### src/rtl/uart_host_seq_if.sv
// Bundles the client-side tx/rx byte streams and the UART core CPU port used by the host sequencer.
interface uart_host_seq_if #(
    parameter int ERR_CNT_W = 16
);
    logic [7:0]           tx_data;
    logic                 tx_valid;
    logic                 tx_ready;
    logic [7:0]           rx_data;
    logic                 rx_valid;
    logic                 rx_ready;
    logic                 rx_perr;
    logic                 rx_ferr;
    logic                 rx_ovf;
    logic [ERR_CNT_W-1:0] err_cnt;
    logic                 uart_csn;
    logic                 uart_wen;
    logic                 uart_oen;
    logic [7:0]           uart_din;
    logic [7:0]           uart_dout;
    logic                 uart_txrdy;
    logic                 uart_rxrdy;
    logic                 uart_perr;
    logic                 uart_ferr;
    logic                 uart_ovf;

    modport slave (
        input  tx_data, tx_valid, rx_ready,
        input  uart_dout, uart_txrdy, uart_rxrdy, uart_perr, uart_ferr, uart_ovf,
        output tx_ready, rx_data, rx_valid, rx_perr, rx_ferr, rx_ovf, err_cnt,
        output uart_csn, uart_wen, uart_oen, uart_din
    );

    modport master (
        output tx_data, tx_valid, rx_ready,
        output uart_dout, uart_txrdy, uart_rxrdy, uart_perr, uart_ferr, uart_ovf,
        input  tx_ready, rx_data, rx_valid, rx_perr, rx_ferr, rx_ovf, err_cnt,
        input  uart_csn, uart_wen, uart_oen, uart_din
    );
endinterface

### src/rtl/uart_host_seq.sv
// Sequencer that turns a tx byte stream into UART core write strobes and polls the core for
// received bytes, presenting them with their error flags on an rx stream.
module uart_host_seq #(
    parameter int HOLDOFF   = 4,
    parameter int ERR_CNT_W = 16
) (
    input  logic           CLK,
    input  logic           RESET,
    uart_host_seq_if.slave bus
);
    typedef enum logic [1:0] {IDLE, WR_STB, RD_STB, WAIT} state_e;

    localparam logic [3:0] HoldoffInit = 4'(HOLDOFF);

    state_e               state_q;
    logic                 lastRd_q;
    logic [3:0]           cnt_q;
    logic                 txFull_q;
    logic [7:0]           txBuf_q;
    logic                 rxValid_q;
    logic [7:0]           rxData_q;
    logic                 rxPerr_q;
    logic                 rxFerr_q;
    logic                 rxOvf_q;
    logic [ERR_CNT_W-1:0] errCnt_q;
    logic [ERR_CNT_W-1:0] errCnt_d;
    logic                 csn_q;
    logic                 wen_q;
    logic                 oen_q;
    logic [7:0]           din_q;

    logic txReady;
    logic wrOk;
    logic rdOk;
    logic grantWr;
    logic anyErr;

    assign txReady = !txFull_q && !RESET;
    assign wrOk    = txFull_q && bus.uart_txrdy;
    // Only the registered rx_valid gates a read, so a byte being consumed this cycle still blocks it.
    assign rdOk    = bus.uart_rxrdy && !rxValid_q;
    assign grantWr = wrOk && (!rdOk || lastRd_q);
    assign anyErr  = bus.uart_perr || bus.uart_ferr || bus.uart_ovf;
    assign errCnt_d = (&errCnt_q) ? errCnt_q
                                  : errCnt_q + {{(ERR_CNT_W-1){1'b0}}, 1'b1};

    always_ff @(posedge CLK) begin
        if (RESET) begin
            state_q   <= IDLE;
            lastRd_q  <= 1'b1;
            cnt_q     <= 4'd0;
            txFull_q  <= 1'b0;
            txBuf_q   <= 8'd0;
            rxValid_q <= 1'b0;
            rxData_q  <= 8'd0;
            rxPerr_q  <= 1'b0;
            rxFerr_q  <= 1'b0;
            rxOvf_q   <= 1'b0;
            errCnt_q  <= '0;
            csn_q     <= 1'b1;
            wen_q     <= 1'b1;
            oen_q     <= 1'b1;
            din_q     <= 8'd0;
        end else begin
            if (bus.tx_valid && txReady) begin
                txBuf_q  <= bus.tx_data;
                txFull_q <= 1'b1;
            end
            if (rxValid_q && bus.rx_ready) begin
                rxValid_q <= 1'b0;
            end

            case (state_q)
                IDLE: begin
                    if (grantWr) begin
                        state_q  <= WR_STB;
                        lastRd_q <= 1'b0;
                        csn_q    <= 1'b0;
                        wen_q    <= 1'b0;
                        din_q    <= txBuf_q;
                    end else if (rdOk) begin
                        state_q  <= RD_STB;
                        lastRd_q <= 1'b1;
                        csn_q    <= 1'b0;
                        oen_q    <= 1'b0;
                    end
                end
                WR_STB: begin
                    state_q  <= WAIT;
                    csn_q    <= 1'b1;
                    wen_q    <= 1'b1;
                    txFull_q <= 1'b0;
                    cnt_q    <= HoldoffInit;
                end
                RD_STB: begin
                    state_q   <= WAIT;
                    csn_q     <= 1'b1;
                    oen_q     <= 1'b1;
                    rxData_q  <= bus.uart_dout;
                    rxPerr_q  <= bus.uart_perr;
                    rxFerr_q  <= bus.uart_ferr;
                    rxOvf_q   <= bus.uart_ovf;
                    rxValid_q <= 1'b1;
                    cnt_q     <= HoldoffInit;
                    if (anyErr) begin
                        errCnt_q <= errCnt_d;
                    end
                end
                WAIT: begin
                    cnt_q <= cnt_q - 4'd1;
                    if (cnt_q == 4'd1) begin
                        state_q <= IDLE;
                    end
                end
                default: state_q <= IDLE;
            endcase
        end
    end

    assign bus.tx_ready = txReady;
    assign bus.rx_data  = rxData_q;
    assign bus.rx_valid = rxValid_q;
    assign bus.rx_perr  = rxPerr_q;
    assign bus.rx_ferr  = rxFerr_q;
    assign bus.rx_ovf   = rxOvf_q;
    assign bus.err_cnt  = errCnt_q;
    assign bus.uart_csn = csn_q;
    assign bus.uart_wen = wen_q;
    assign bus.uart_oen = oen_q;
    assign bus.uart_din = din_q;
endmodule
### src/flat_wrapper.sv
// flat-port wrapper written by rule: the top's interface ports become plain ports
module uart_host_seq_flat 
#(
    parameter int HOLDOFF   = 4,
    parameter int ERR_CNT_W = 16
)
  (CLK, RESET, bus_tx_data, bus_tx_valid, bus_rx_ready, bus_uart_dout, bus_uart_txrdy, bus_uart_rxrdy, bus_uart_perr, bus_uart_ferr, bus_uart_ovf, bus_tx_ready, bus_rx_data, bus_rx_valid, bus_rx_perr, bus_rx_ferr, bus_rx_ovf, bus_err_cnt, bus_uart_csn, bus_uart_wen, bus_uart_oen, bus_uart_din);
  uart_host_seq_if #(.ERR_CNT_W(ERR_CNT_W)) bus_i ();
  input  logic CLK;
  input  logic RESET;
  input wire logic [$bits(bus_i.tx_data)-1:0] bus_tx_data;
  input wire logic [$bits(bus_i.tx_valid)-1:0] bus_tx_valid;
  input wire logic [$bits(bus_i.rx_ready)-1:0] bus_rx_ready;
  input wire logic [$bits(bus_i.uart_dout)-1:0] bus_uart_dout;
  input wire logic [$bits(bus_i.uart_txrdy)-1:0] bus_uart_txrdy;
  input wire logic [$bits(bus_i.uart_rxrdy)-1:0] bus_uart_rxrdy;
  input wire logic [$bits(bus_i.uart_perr)-1:0] bus_uart_perr;
  input wire logic [$bits(bus_i.uart_ferr)-1:0] bus_uart_ferr;
  input wire logic [$bits(bus_i.uart_ovf)-1:0] bus_uart_ovf;
  output wire logic [$bits(bus_i.tx_ready)-1:0] bus_tx_ready;
  output wire logic [$bits(bus_i.rx_data)-1:0] bus_rx_data;
  output wire logic [$bits(bus_i.rx_valid)-1:0] bus_rx_valid;
  output wire logic [$bits(bus_i.rx_perr)-1:0] bus_rx_perr;
  output wire logic [$bits(bus_i.rx_ferr)-1:0] bus_rx_ferr;
  output wire logic [$bits(bus_i.rx_ovf)-1:0] bus_rx_ovf;
  output wire logic [$bits(bus_i.err_cnt)-1:0] bus_err_cnt;
  output wire logic [$bits(bus_i.uart_csn)-1:0] bus_uart_csn;
  output wire logic [$bits(bus_i.uart_wen)-1:0] bus_uart_wen;
  output wire logic [$bits(bus_i.uart_oen)-1:0] bus_uart_oen;
  output wire logic [$bits(bus_i.uart_din)-1:0] bus_uart_din;
  assign bus_i.tx_data = bus_tx_data;
  assign bus_i.tx_valid = bus_tx_valid;
  assign bus_i.rx_ready = bus_rx_ready;
  assign bus_i.uart_dout = bus_uart_dout;
  assign bus_i.uart_txrdy = bus_uart_txrdy;
  assign bus_i.uart_rxrdy = bus_uart_rxrdy;
  assign bus_i.uart_perr = bus_uart_perr;
  assign bus_i.uart_ferr = bus_uart_ferr;
  assign bus_i.uart_ovf = bus_uart_ovf;
  assign bus_tx_ready = bus_i.tx_ready;
  assign bus_rx_data = bus_i.rx_data;
  assign bus_rx_valid = bus_i.rx_valid;
  assign bus_rx_perr = bus_i.rx_perr;
  assign bus_rx_ferr = bus_i.rx_ferr;
  assign bus_rx_ovf = bus_i.rx_ovf;
  assign bus_err_cnt = bus_i.err_cnt;
  assign bus_uart_csn = bus_i.uart_csn;
  assign bus_uart_wen = bus_i.uart_wen;
  assign bus_uart_oen = bus_i.uart_oen;
  assign bus_uart_din = bus_i.uart_din;
  uart_host_seq #(.HOLDOFF(HOLDOFF), .ERR_CNT_W(ERR_CNT_W)) u_core (.CLK(CLK), .RESET(RESET), .bus(bus_i));
endmodule
### config.mk
export PLATFORM = ihp-sg13g2
export DESIGN_NAME = uart_host_seq_flat
export DESIGN_NICKNAME = d
export VERILOG_FILES = /design/src/rtl/uart_host_seq_if.sv /design/src/rtl/uart_host_seq.sv /design/src/flat_wrapper.sv
export SDC_FILE = /design/constraint.sdc
export NUM_CORES = 1
export LEC_CHECK = 0
export BUFFER_PORTS_ARGS = -buffer_cell sg13g2_buf_2
export CAP_MARGIN = 30
export CORE_ASPECT_RATIO = 1.5
export CORE_MARGIN = 24
export CORE_UTILIZATION = 50
export CTS_BUF_LIST = sg13g2_buf_4 sg13g2_buf_8
export DETAILED_ROUTE_END_ITERATION = 8
export PLACE_DENSITY_LB_ADDON = 0.08
export SLEW_MARGIN = 0
export SYNTH_ARGS = -nofsm -noshare
export SYNTH_HDL_FRONTEND = slang
export SYNTH_SLANG_ARGS = --single-unit
### constraint.sdc
create_clock -name CLK -period 1.29 [get_ports CLK]
set_input_delay 0.258 -clock CLK [delete_from_list [all_inputs] [get_ports CLK]]
set_output_delay 0.258 -clock CLK [all_outputs]
set_load 0.1 [all_outputs]
* After elaboration in Yosys (flattened, before gate mapping)
Index checks and enable logic that the tools add are counted.
** Storage, ports and cells
- Bits in registers :: 55
- Bits of input ports :: 25
- Output and inout port bits :: 40
- Logic and storage cells :: 73
** Operators by class
- Add/sub/neg operators :: 2
- Equality and inequality tests :: 9
- Muxes and demuxes :: 16
- Bitwise gates (word level) :: 1
- Reduce and logical (&&, ||, !) cells :: 30
** Operators by type and width (count)
- $add A16 B1 Y16 const B :: 1
- $reduce_and A16 Y1 :: 1
- $reduce_bool A2 Y1 :: 6
- $reduce_and A2 Y1 :: 5
- $mux W1 :: 8
- $pmux W4 S2 :: 1
- $logic_and A1 B1 Y1 :: 6
- $mux W2 :: 3
- $ne A2 B1 Y1 const B :: 3
- $pmux W1 S2 :: 3
- $pmux W2 S3 :: 1
- $reduce_and A3 Y1 :: 2
- $eq A2 B2 Y1 const B :: 2
- $eq A4 B1 Y1 const B :: 1
- $logic_not A1 Y1 :: 4
- $reduce_or A2 Y1 :: 2
- $sub A4 B1 Y4 const B :: 1
- $logic_or A1 B1 Y1 :: 3
- $ne A3 B1 Y1 const B :: 1
- $eq A2 B1 Y1 const B :: 1
- $logic_not A2 Y1 :: 1
- $ne A2 B2 Y1 const B :: 1
- $not A1 Y1 :: 1

* Longest topological paths before layout
Gate-level depths: netlist of run 1.
- Word-level depth :: 7
- Gate-level depth with buffers :: 5
- Gate-level depth less buffers :: 4

* Worst setup path after synthesis of run 1
No wires, ideal clock.
- Kind :: register to register
- From :: register u_core.errCnt_q[4], in the netlist u_core.bus.err_cnt[4]
- To :: register u_core.errCnt_q[11], in the netlist u_core.bus.err_cnt[11]
- Library setup time :: 0.122 ns
- Data arrival time :: 1.451 ns
- Data required time :: 1.168 ns
- Setup slack :: -0.283 ns
- Stages on the path, launching flop included :: 5
- Buffers on the path :: 0
- Period minus slack after synthesis :: 1.573 ns
- Cells stage by stage :: dfrbpq_1 -> nand4_1 -> or4_1 -> nor4_2 -> mux2_1
** On the way
- Cells in the longest elaborated chain, start to end :: 3
- Elaborated cells between the ends (all ways) :: 4
- Those cells by class :: add/sub: 1; bitwise: 1; reduce/logical: 2
** RTL lines
- from (decl) :: RTL line uart_host_seq.sv:25 : logic [ERR_CNT_W-1:0] errCnt_q;
- from (signal assigned) :: RTL line uart_host_seq.sv:106 : errCnt_q <= errCnt_d;
- branches (longest 3 deep; another with $add A16 B1 Y16)
Several ways; the timed one is not identified.
A chain may end at the register's enable or synchronous reset.

* Worst setup path in the final report of run 1
- From :: register u_core.errCnt_q[2], in the netlist u_core.bus.err_cnt[2]
- To :: register u_core.errCnt_q[13], in the netlist u_core.bus.err_cnt[13]
The elaborated chain is that of the path after synthesis.

==> results of run 1 <==
-- cells in the final DEF, fill, tap and decap left out, drive strengths merged, types with 2 or more instances in the layout --
cell | Yosys | layout
o21ai | 17 | 17
nor2b | 10 | 10
or2 | 2 | 2
inv | 10 | 17
or3 | 2 | 2
nand3 | 13 | 13
and4 | 2 | 2
nor2 | 27 | 27
nor3 | 12 | 12
nor4 | 4 | 4
nand4 | 6 | 6
a21oi | 40 | 40
xnor2 | 2 | 2
a22oi | 2 | 2
mux2 | 10 | 10
nand2 | 44 | 44
nand2b | 6 | 6
dfrbpq | 55 | 55
and2 | 2 | 2
tiehi | 1 | 55
buf | 13 | 98
-- tightest hold or removal path, cell delays in order --
cell and delay (ns):
sg13g2_buf_2 0.06, sg13g2_nand2_1 0.03, sg13g2_a21oi_1 0.04
-- flip-flops by register name, indices dropped and copies added, names as in the netlist --
register / flops
u_core.state_q: 2
u_core.txFull_q: 1
u_core.bus.rx_ovf: 1
u_core.bus.rx_perr: 1
u_core.bus.err_cnt: 16
u_core.bus.uart_oen: 1
u_core.bus.uart_din: 8
u_core.bus.rx_valid: 1
u_core.bus.rx_ferr: 1
u_core.bus.uart_wen: 1
u_core.lastRd_q: 1
u_core.cnt_q: 4
u_core.txBuf_q: 8
u_core.bus.uart_csn: 1
u_core.bus.rx_data: 8
-- report_power, final --
group | internal (mW) | total [mW] | switching, mW
combinational | 0.119 | 0.437 | 0.318
clock | 0.274 | 0.645 | 0.371
sequential | 2.38 | 2.41 | 0.0280
total | 2.77 | 3.49 | 0.716
-- layer usage --
layer | track usage [%] | wire length (µm) | vias to the layer above | part of all wire [%]
Metal5 | 0 | 0 | - | 0
Metal4 | 0 | 90 | 0 | 0.99
Metal3 | 7.74 | 3350 | 21 | 37
Metal2 | 16.9 | 5680 | 937 | 62
Metal1 | - | - | 1251 | -
-- timing repair --
item                                    4_1_cts  5_1_grt
gates resized for setup                       0        0
hold endpoints to repair                      0        0
setup buffers                                 0        1
endpoints found under the setup margin        0        8
-- final timing paths --
check | end | slack (ns) | start | cells after the start
max | u_core.bus.err_cnt[13] | 0.1 | u_core.bus.err_cnt[2] | 4
min | u_core.bus.rx_data[5] | 0.18 | bus_uart_dout[5] | 3
max reg2reg | u_core.bus.err_cnt[13] | 0.1 | u_core.bus.err_cnt[2] | 4
min reg2reg | u_core.bus.uart_din[2] | 0.30 | u_core.txBuf_q[2] | 2
-- final cells by class --
cell class	count	area, µm²	area share [%]
clock buffers	9	131	2.15
inverters	10	54.4	0.896
multi-input cells	206	1950	32.1
tie cells	55	399	6.57
repair buffers	89	789	13.0
clock inverters	7	38.1	0.627
flip-flops and latches	55	2720	44.7
-- stage by stage --
stage,power (mW),worst slack [ns],utilization [%],cell area [µm²],std cells
6_report,3.49,0.0969,65.1,6080,431
5_1_grt,3.61,-0.00907,65.1,6080,431
4_1_cts,3.51,0.0466,64.9,6060,430
3_5_place_dp,2.88,0.0555,63.1,5890,414
3_3_place_gp,2.88,0.0917,63.1,5890,414
2_1_floorplan,2.76,-0.0456,-,5210,339
-- logic make-up (layout without fill, tap and decap cells) --
| group | Yosys count | after routing | share of synthesized area [%] |
|---|---|---|---|
| AOI/OAI and AO/OA | 61 | 61 | 11.8 |
| xor gates and xnor gates | 3 | 3 | 0.908 |
| buffers and inverters | 23 | 115 | 3.10 |
| DFF | 55 | 55 | 56.2 |
| muxes | 10 | 10 | 3.78 |
| other | 1 | 55 | 0.151 |
| and+or+nand+nor | 132 | 132 | 24.1 |
==> impl_metrics.prom, run 1 <==
# TYPE chip_impl_metric gauge
chip_impl_info{name="status",value="finished, final reports clean"} 1
chip_impl_info{name="end_kind",value="flop"} 1
chip_impl_metric{name="max-slew-margin-rel",unit="%"} 87.8
chip_impl_metric{name="gp_congestion",unit=""} 0.484
chip_impl_metric{name="portBuffers",unit=""} 64
chip_impl_metric{name="report.final.slew_viol_count",unit=""} 0
chip_impl_info{name="tritoncts",value="built"} 1
chip_impl_metric{name="grt_first_pass_wirelength",unit="µm"} 14100
chip_impl_metric{name="critical_path_arrival",unit="ns"} 1.32
chip_impl_metric{name="tritoncts.num_buffers",unit=""} 9
chip_impl_metric{name="timing_worst_slew_pin_value",unit="ns"} 0.305
chip_impl_metric{name="antenna_cells_inserted",unit=""} 0
chip_impl_metric{name="fanout_violations",unit=""} 0
chip_impl_info{name="start_kind",value="flop"} 1
chip_impl_metric{name="fin_hold_ws",unit="ns"} 0.182
chip_impl_metric{name="peakVddDrop",unit="V"} 0.00525
chip_impl_metric{name="powerDensity",unit="mW/mm²"} 574
chip_impl_metric{name="synth.avg_cell_area",unit="µm²"} 16.8
chip_impl_metric{name="h_tree_lvl_count",unit=""} 3
chip_impl_info{name="clockRootBuffer",value="sg13g2_buf_4"} 1
chip_impl_metric{name="cp_num_buf_inv",unit=""} 0
chip_impl_info{name="netlist_top_cells_count",value="sg13g2_dfrbpq_1 (55), sg13g2_nand2_1 (44), sg13g2_a21oi_1 (40)"} 1
chip_impl_metric{name="mappedNetlistArea",unit="mm²"} 0.00480
chip_impl_info{name="path_delay_family",value="simple AND/OR/NAND/NOR gates"} 1
chip_impl_metric{name="cts.sink_count",unit=""} 55
chip_impl_metric{name="place_hpwl",unit="µm"} 7450
chip_impl_metric{name="detail-route-antenna-nets",unit=""} 0
chip_impl_metric{name="design.core.area",unit="mm²"} 0.00934
chip_impl_metric{name="fmax",unit="GHz"} 0.838
chip_impl_metric{name="later_pin_clock_latency_in_the_skew_report",unit="ns"} 0.24
chip_impl_metric{name="first_pass_iters",unit=""} 4
chip_impl_metric{name="floorplan.die.height",unit="µm"} 168
chip_impl_metric{name="grt_pass1_vias",unit=""} 2219
chip_impl_metric{name="grt_antenna_before_repair",unit=""} 0
chip_impl_metric{name="total_routing_usage_gr",unit="%"} 5.92
chip_impl_info{name="critical_path_class",value="reg2reg"} 1
chip_impl_metric{name="critPathMaxFanout",unit=""} 6
chip_impl_metric{name="clockBufferDepth",unit=""} 2
chip_impl_metric{name="syn_inst",unit=""} 285
chip_impl_info{name="timing.critical_path.cells",value="nand4_1 > nor4_2 > and3_1 > mux2_1"} 1
chip_impl_metric{name="yosys_register_bits",unit=""} 55
chip_impl_metric{name="die_area",unit="mm²"} 0.0215
chip_impl_info{name="synthTopCellsByArea",value="sg13g2_dfrbpq_1 (56%), sg13g2_a21oi_1 (7.6%), sg13g2_nand2_1 (6.7%)"} 1
chip_impl_metric{name="area_growth",unit="%"} 26.7
chip_impl_metric{name="maxCapViolations",unit=""} 0
chip_impl_metric{name="worst_path_max_stage_delay",unit="ns"} 0.31
chip_impl_info{name="yosysMostFrequentCell",value="sg13g2_dfrbpq_1"} 1
chip_impl_metric{name="drt-initial-drc-count",unit=""} 106
chip_impl_metric{name="grt_start_max_net_pins",unit=""} 9
chip_impl_metric{name="synth_seq_area_share",unit="%"} 56.2
chip_impl_metric{name="cp_data_required_time",unit="ns"} 1.42
chip_impl_metric{name="cellLeakagePower",unit="nW"} 229
chip_impl_metric{name="design.final.nets",unit=""} 451
chip_impl_metric{name="gr-total-overflow",unit=""} 0
chip_impl_metric{name="setup_violations",unit=""} 0
chip_impl_metric{name="routed_vias_inst",unit=""} 5.13
chip_impl_metric{name="vias",unit=""} 2209
chip_impl_metric{name="fin_crit",unit="ns"} 1.19
chip_impl_metric{name="final_layout_size_suffix_gt1_share",unit="%"} 21.8
chip_impl_metric{name="n_fill_cell",unit=""} 497
chip_impl_metric{name="remaining_drc_errors",unit=""} 0
chip_impl_metric{name="tap-cell-count",unit=""} 0
chip_impl_info{name="min_path_type",value="in2reg"} 1
chip_impl_metric{name="routed_wl",unit="µm"} 9130
chip_impl_metric{name="boundaryPins",unit=""} 65
chip_impl_metric{name="synth_top_cell_area_share",unit="%"} 56.2
chip_impl_metric{name="worst_setup_hold_path_clk_slew",unit="ns"} 0.05
chip_impl_metric{name="worst_clock_skew",unit="ns"} 0.00414
chip_impl_metric{name="post_drt_wl_per_cell",unit="µm"} 21.2
chip_impl_info{name="cell_taking_the_most_area_after_synthesis",value="sg13g2_dfrbpq_1"} 1
chip_impl_metric{name="num_rows",unit=""} 31
chip_impl_metric{name="die-width",unit="µm"} 128
chip_impl_metric{name="total_of_hold_buffers_inserted_after_clock_tree_synthesis",unit=""} 0
chip_impl_info{name="worst_path_max_delay_cell",value="sg13g2_nor4_2"} 1
chip_impl_metric{name="yosys_warnings",unit=""} 1
chip_impl_metric{name="start_util",unit="%"} 51.4
chip_impl_metric{name="timing.setup.tns",unit="ns"} 0
chip_impl_metric{name="final.period_utilization",unit="%"} 92.5
chip_impl_metric{name="ys_types",unit=""} 28
chip_impl_metric{name="report.final.hold_viol_count",unit=""} 0
chip_impl_info{name="postSynth.topFlopCell",value="sg13g2_dfrbpq_1"} 1
No activity file was read; power rests on OpenSTA's default activity.
==> run 2: changes to the inputs <==
==> constraint.sdc (replaced) <==
create_clock -name CLK -period 1.2 [get_ports CLK]
set_input_delay 0.24 -clock CLK [delete_from_list [all_inputs] [get_ports CLK]]
set_output_delay 0.24 -clock CLK [all_outputs]
set_load 0.1 [all_outputs]
==> run 2 against run 1 <==
  * Worst setup slack lost 0.030 ns
  * Critical endpoint is now u_core.bus.err_cnt[2]
  * Clock skew grew 0.0025 ns
  * Combinational power grew 11%
==> impl_metrics.prom, run 2 (synthesized netlist as in run 1, its figures left out) <==
# TYPE chip_impl_metric gauge
chip_impl_metric{name="design_power_total",unit="mW"} 3.77
chip_impl_metric{name="fmax",unit="GHz"} 0.883
chip_impl_metric{name="grt_pass1_vias",unit=""} 2342
chip_impl_metric{name="dp_worst_setup_slack",unit="ns"} 0.0278
chip_impl_metric{name="portBuffers",unit=""} 64
chip_impl_metric{name="tap-cell-count",unit=""} 0
chip_impl_metric{name="setup_violations",unit=""} 0
chip_impl_metric{name="gp_congestion",unit=""} 0.496
chip_impl_metric{name="detail-route-antenna-nets",unit=""} 0
chip_impl_metric{name="timing_worst_slew_pin_value",unit="ns"} 0.315
chip_impl_metric{name="design.core.area",unit="mm²"} 0.00934
chip_impl_metric{name="peakVddDrop",unit="V"} 0.00885
chip_impl_info{name="timing.hold.worst_endpoint",value="u_core.txBuf_q[7]"} 1
chip_impl_metric{name="reg2reg_depth",unit=""} 6
chip_impl_metric{name="h_tree_lvl_count",unit=""} 3
chip_impl_info{name="tritoncts",value="built"} 1
chip_impl_metric{name="routed_vias_inst",unit=""} 5.15
chip_impl_metric{name="place_hpwl",unit="µm"} 7480
chip_impl_metric{name="tritoncts.num_buffers",unit=""} 9
chip_impl_info{name="crit-reg2reg-launch",value="u_core.bus.err_cnt[4]"} 1
chip_impl_info{name="end_kind",value="flop"} 1
chip_impl_metric{name="gr-total-overflow",unit=""} 0
chip_impl_info{name="layout_commonest_cell",value="sg13g2_buf_2"} 1
chip_impl_metric{name="worst_setup_hold_path_clk_slew",unit="ns"} 0.05
chip_impl_metric{name="largest_reg_flops",unit=""} 16
chip_impl_metric{name="grt_antenna_before_repair",unit=""} 0
chip_impl_metric{name="drt-initial-drc-count",unit=""} 93
chip_impl_metric{name="grt_start_max_net_pins",unit=""} 9
chip_impl_metric{name="critPathMaxFanout",unit=""} 5
chip_impl_metric{name="final_layout_size_suffix_gt1_share",unit="%"} 24.3
chip_impl_metric{name="powerDensity",unit="mW/mm²"} 609
chip_impl_metric{name="cellLeakagePower",unit="nW"} 224
chip_impl_info{name="clockRootBuffer",value="sg13g2_buf_4"} 1
chip_impl_metric{name="cts.sink_count",unit=""} 55
chip_impl_metric{name="max-slew-margin-rel",unit="%"} 87.4
chip_impl_info{name="min_path_type",value="in2reg"} 1
chip_impl_metric{name="report.final.slew_viol_count",unit=""} 0
chip_impl_metric{name="remaining_drc_errors",unit=""} 0
chip_impl_metric{name="routed_wl",unit="µm"} 9370
chip_impl_metric{name="maxCapViolations",unit=""} 0
chip_impl_metric{name="start_util",unit="%"} 51.4
chip_impl_metric{name="later_pin_clock_latency_in_the_skew_report",unit="ns"} 0.23
chip_impl_info{name="layout.cells.most_common_list",value="sg13g2_buf_2 (71), sg13g2_tiehi (55), sg13g2_nand2_1 (44)"} 1
chip_impl_metric{name="hold_path_depth",unit=""} 3
chip_impl_info{name="hold_path_startpoint",value="bus_tx_data[7]"} 1
chip_impl_info{name="status",value="finished, final reports clean"} 1
chip_impl_metric{name="total_routing_usage_gr",unit="%"} 6.16
chip_impl_metric{name="setup.reg_to_reg.worst_slack",unit="ns"} 0.07
chip_impl_metric{name="fin_hold_ws",unit="ns"} 0.174
chip_impl_metric{name="worst_clock_skew",unit="ns"} 0.00668
chip_impl_info{name="setup_repair_after_global_routing_missed_its_margin",value="yes"} 1
chip_impl_metric{name="cp_data_required_time",unit="ns"} 1.29
chip_impl_metric{name="fin_crit",unit="ns"} 1.13
chip_impl_metric{name="first_pass_iters",unit=""} 4
chip_impl_metric{name="post_drt_wl_per_cell",unit="µm"} 21.4
chip_impl_info{name="start_kind",value="flop"} 1
chip_impl_metric{name="num_rows",unit=""} 31
chip_impl_metric{name="clockBufferDepth",unit=""} 2
chip_impl_metric{name="fanout_violations",unit=""} 0
chip_impl_metric{name="finalCoreUtilization",unit="%"} 66.3
chip_impl_metric{name="final.period_utilization",unit="%"} 94.4
chip_impl_metric{name="die-width",unit="µm"} 128
chip_impl_metric{name="area_growth",unit="%"} 29.1
chip_impl_metric{name="die_area",unit="mm²"} 0.0215
chip_impl_metric{name="total_of_hold_buffers_inserted_after_clock_tree_synthesis",unit=""} 0
chip_impl_metric{name="n_fill_cell",unit=""} 487
chip_impl_metric{name="timing.final.ws_setup",unit="ns"} 0.0669
chip_impl_metric{name="boundaryPins",unit=""} 65
chip_impl_info{name="critical_path_class",value="reg2reg"} 1
chip_impl_metric{name="floorplan.die.height",unit="µm"} 168
chip_impl_metric{name="report.final.hold_viol_count",unit=""} 0
chip_impl_info{name="worstReg2RegEnd",value="u_core.bus.err_cnt[2]"} 1
chip_impl_metric{name="design.final.nets",unit=""} 457
chip_impl_metric{name="grt_first_pass_wirelength",unit="µm"} 14800
chip_impl_metric{name="critical_path_arrival",unit="ns"} 1.23
chip_impl_metric{name="antenna_cells_inserted",unit=""} 0
chip_impl_metric{name="vias",unit=""} 2250
[run 2: cell types whose count changed in the layout (fill, tap and decap cells not counted), sizes merged]
cell,before,now
buf,98,104
[run 2: repair_timing]
action / in CTS / in global routing
endpoints found under the hold margin: 0 / 0
setup endpoints to repair: 0 / 13
resized for setup: 0 / 2
setup buffers: 0 / 5
[run 2: layout make-up]
cell class	instances	area, µm²	area share [%]
inverters	10	54.4	0.880
clock inverters	7	38.1	0.616
multi-input cells	206	1960	31.6
flip-flops and latches	55	2720	44.0
clock buffers	9	131	2.11
repair buffers	95	887	14.3
tie cells	55	399	6.45
[run 2: worst max-delay path, cell delays in order, from the launching register on]
cell and delay, ns:
sg13g2_dfrbpq_2 0.21, sg13g2_nand4_1 0.13, sg13g2_buf_4 0.12, sg13g2_buf_1 0.10, sg13g2_nor4_2 0.18, sg13g2_nor2_1 0.10
sg13g2_nor4_1 0.15
[run 2: layer usage]
metal,vias to the layer above,GRT usage [%],wire length [µm]
Metal1,1268,-,-
Metal2,953,17.6,5870
Metal3,29,7.92,3280
Metal4,0,0.149,216
Metal5,-,0,0
[run 2: per-stage QoR]
| step | TNS, ns | instance area [µm²] | std cells |
|---|---|---|---|
| 2_1_floorplan | -0.478 | 5220 | 339 |
| 3_3_place_gp | 0 | 5960 | 416 |
| 3_5_place_dp | 0 | 5960 | 416 |
| 4_1_cts | 0 | 6130 | 432 |
| 5_1_grt | -0.0402 | 6190 | 437 |
| 6_report | 0 | 6190 | 437 |
[run 2: power breakdown]
group / switching (mW) / internal [mW]
logic: 0.344 / 0.142
clock network: 0.393 / 0.295
registers: 0.0340 / 2.56
total: 0.771 / 3.00
[run 2: how the worst max path moves through the flow]
stage / startpoint / endpoint / slack (ns) / depth (start not counted)
final: u_core.bus.err_cnt[4] / u_core.bus.err_cnt[2] / 0.07 / 6
after detailed placement: bus_uart_perr / u_core.bus.err_cnt[11] / 0.03 / 6
after CTS: u_core.bus.err_cnt[2] / u_core.bus.err_cnt[11] / 0.01 / 4
after global placement: u_core.bus.err_cnt[2] / u_core.bus.err_cnt[11] / 0.05 / 4
after global routing: u_core.bus.err_cnt[0] / u_core.bus.err_cnt[14] / -0.03 / 6
after floorplan: u_core.bus.err_cnt[3] / u_core.bus.err_cnt[11] / -0.11 / 4
==> run 3: changes to the inputs <==
--- a/config.mk
+++ b/config.mk
@@ -8,7 +8,7 @@
 export BUFFER_PORTS_ARGS = -buffer_cell sg13g2_buf_2
 export CAP_MARGIN = 30
 export CORE_ASPECT_RATIO = 1.5
-export CORE_MARGIN = 24
+export CORE_MARGIN = 20
 export CORE_UTILIZATION = 50
 export CTS_BUF_LIST = sg13g2_buf_4 sg13g2_buf_8
 export DETAILED_ROUTE_END_ITERATION = 8
==> run 3 against run 2 <==
  * Cell count rose by 0.46%
  * Register-to-register slack got worse by 0.02 ns
  * Flip-flop and latch count did not move
  * Worst setup slack got worse by 0.022 ns
  * Routed wire length fell by 1.9%
  * Non-clock buffer count rose by 2
  * Clock power rose by 0.7%
  * Utilization rose by 0.078 points
  * Via count fell by 0.27%
  * Die area fell by 11%
  * Sequential power barely moved
  * Power rose by 0.11%
  * Critical endpoint is now u_core.bus.err_cnt[13]
  * Largest power group unchanged
==> impl_metrics.prom, run 3 (synthesized netlist as in run 1, its figures left out) <==
# TYPE chip_impl_metric gauge
chip_impl_info{name="status",value="finished, final reports clean"} 1
chip_impl_metric{name="cp_data_required_time",unit="ns"} 1.32
chip_impl_metric{name="fmax",unit="GHz"} 0.866
chip_impl_metric{name="setup_violations",unit=""} 0
chip_impl_info{name="end_kind",value="flop"} 1
chip_impl_metric{name="routed_wl",unit="µm"} 9190
chip_impl_metric{name="postLayoutCellArea",unit="mm²"} 0.00620
chip_impl_metric{name="peakVddDrop",unit="V"} 0.00611
chip_impl_metric{name="h_tree_lvl_count",unit=""} 3
chip_impl_info{name="layout.cells.most_common_list",value="sg13g2_buf_2 (73), sg13g2_tiehi (55), sg13g2_nand2_1 (44)"} 1
chip_impl_metric{name="die_area",unit="mm²"} 0.0192
chip_impl_metric{name="die-width",unit="µm"} 120
chip_impl_info{name="clockRootBuffer",value="sg13g2_buf_4"} 1
chip_impl_metric{name="n_fill_cell",unit=""} 493
chip_impl_metric{name="detail-route-antenna-nets",unit=""} 0
chip_impl_metric{name="final_layout_size_suffix_gt1_share",unit="%"} 24.4
chip_impl_metric{name="clkPwrFrac",unit="%"} 18.4
chip_impl_metric{name="setup.reg_to_reg.worst_slack",unit="ns"} 0.04
chip_impl_metric{name="worst_setup_hold_path_clk_slew",unit="ns"} 0.05
chip_impl_metric{name="remaining_drc_errors",unit=""} 0
chip_impl_metric{name="cellLeakagePower",unit="nW"} 223
chip_impl_metric{name="internal-power",unit="mW"} 3.00
chip_impl_metric{name="gp_congestion",unit=""} 0.507
chip_impl_metric{name="critPathMaxFanout",unit=""} 6
chip_impl_metric{name="cts.sink_count",unit=""} 55
chip_impl_metric{name="design.core.area",unit="mm²"} 0.00934
chip_impl_metric{name="fin_crit",unit="ns"} 1.16
chip_impl_metric{name="largest_reg_flops",unit=""} 16
chip_impl_metric{name="max-slew-margin-rel",unit="%"} 87.3
chip_impl_metric{name="floorplan.die.height",unit="µm"} 160
chip_impl_metric{name="design.final.nets",unit=""} 459
chip_impl_info{name="tritoncts",value="built"} 1
chip_impl_metric{name="report.final.slew_viol_count",unit=""} 0
chip_impl_metric{name="power_switching",unit="mW"} 0.775
chip_impl_metric{name="clockBufferDepth",unit=""} 2
chip_impl_metric{name="routed_vias_inst",unit=""} 5.11
chip_impl_metric{name="first_pass_iters",unit=""} 4
chip_impl_metric{name="tritoncts.num_buffers",unit=""} 9
chip_impl_metric{name="fanout_violations",unit=""} 0
chip_impl_metric{name="later_pin_clock_latency_in_the_skew_report",unit="ns"} 0.23
chip_impl_info{name="start_kind",value="flop"} 1
chip_impl_metric{name="grt_start_max_net_pins",unit=""} 9
chip_impl_metric{name="worst_clock_skew",unit="ns"} 0.00414
chip_impl_info{name="layout_commonest_cell",value="sg13g2_buf_2"} 1
chip_impl_metric{name="area_growth",unit="%"} 29.2
chip_impl_metric{name="grt_first_pass_wirelength",unit="µm"} 14500
chip_impl_metric{name="timing_worst_slew_pin_value",unit="ns"} 0.319
chip_impl_metric{name="fin_hold_ws",unit="ns"} 0.168
chip_impl_metric{name="antenna_cells_inserted",unit=""} 0
chip_impl_metric{name="grt_pass1_vias",unit=""} 2273
chip_impl_metric{name="placedInstanceArea",unit="mm²"} 0.00600
chip_impl_metric{name="report.final.hold_viol_count",unit=""} 0
chip_impl_metric{name="place_hpwl",unit="µm"} 7430
chip_impl_info{name="min_path_type",value="in2reg"} 1
chip_impl_metric{name="combPwrFrac",unit="%"} 12.9
chip_impl_metric{name="finalCoreUtilization",unit="%"} 66.4
chip_impl_metric{name="drt-initial-drc-count",unit=""} 90
chip_impl_metric{name="maxCapViolations",unit=""} 0
chip_impl_metric{name="post_drt_wl_per_cell",unit="µm"} 20.9
chip_impl_metric{name="grt_antenna_before_repair",unit=""} 0
chip_impl_metric{name="final.period_utilization",unit="%"} 96.3
chip_impl_metric{name="start_util",unit="%"} 51.4
chip_impl_metric{name="gr-total-overflow",unit=""} 0
chip_impl_metric{name="critical_path_arrival",unit="ns"} 1.27
chip_impl_metric{name="powerDensity",unit="mW/mm²"} 609
chip_impl_metric{name="vias",unit=""} 2244
chip_impl_info{name="critical_path_class",value="reg2reg"} 1
chip_impl_metric{name="sw_frac_of_total",unit="%"} 20.5
chip_impl_metric{name="seqPwrFrac",unit="%"} 68.7
chip_impl_metric{name="tap-cell-count",unit=""} 0
chip_impl_metric{name="boundaryPins",unit=""} 65
chip_impl_metric{name="portBuffers",unit=""} 64
chip_impl_info{name="setup_repair_after_global_routing_missed_its_margin",value="no"} 1
chip_impl_metric{name="total_routing_usage_gr",unit="%"} 6.83
chip_impl_metric{name="num_rows",unit=""} 31
run 3: worst paths after layout:
check	startpoint	cells past startpoint	end
min	bus_tx_data[5]	3	u_core.txBuf_q[5]
max	u_core.bus.err_cnt[0]	6	u_core.bus.err_cnt[13]
min reg2reg	u_core.bus.rx_perr	2	u_core.bus.rx_perr
max reg2reg	u_core.bus.err_cnt[0]	6	u_core.bus.err_cnt[13]
run 3: per-layer routing:
metal / vias to the layer above / wire (µm) / track usage (%)
Metal5: - / 0 / 0
Metal4: 0 / 113 / 0.0731
Metal3: 20 / 3170 / 8.51
Metal2: 953 / 5910 / 20.1
Metal1: 1271 / - / -
run 3: what timing repair did:
action / in CTS / in global routing
setup buffers: 0 / 2
hold endpoints to repair: 0 / 0
hold buffers: 0 / 0
endpoints found under the setup margin: 0 / 10
gates resized for setup: 0 / 2
run 3: area by class of cell:
type,instances,area [µm²],area share [%]
Clock inverter,7,38.1,0.615
Tie cell,55,399,6.44
Sequential cell,55,2720,44.0
Inverter,10,54.4,0.878
Clock buffer,9,131,2.11
Multi-Input combinational cell,206,1950,31.5
Timing Repair Buffer,97,898,14.5
run 3: metrics by stage:
stage,setup TNS [ns],instances,total power [mW],setup WS [ns]
after floorplan,-0.478,339,2.96,-0.114
after global placement,0,421,3.11,0.0746
after detailed placement,0,421,3.11,0.00939
after CTS,0,437,3.80,0.0132
after global routing,0,439,3.90,0.0101
final,0,439,3.77,0.0448
run 3: worst max-delay path, stage by stage (launching register included):
cell	delay, ns
sg13g2_dfrbpq_2	0.20
sg13g2_nand4_1	0.15
sg13g2_buf_2	0.13
sg13g2_nor4_2	0.12
sg13g2_buf_2	0.14
sg13g2_and3_1	0.14
sg13g2_mux2_1	0.16
run 3: power groups by stage:
stage	Sequential [mW]	Combinational, mW	Clock, mW
2_1_floorplan	2.78	0.186	0
3_3_place_gp	2.63	0.480	0
3_5_place_dp	2.63	0.487	0
4_1_cts	2.59	0.488	0.716
5_1_grt	2.59	0.529	0.778
6_report	2.59	0.488	0.693
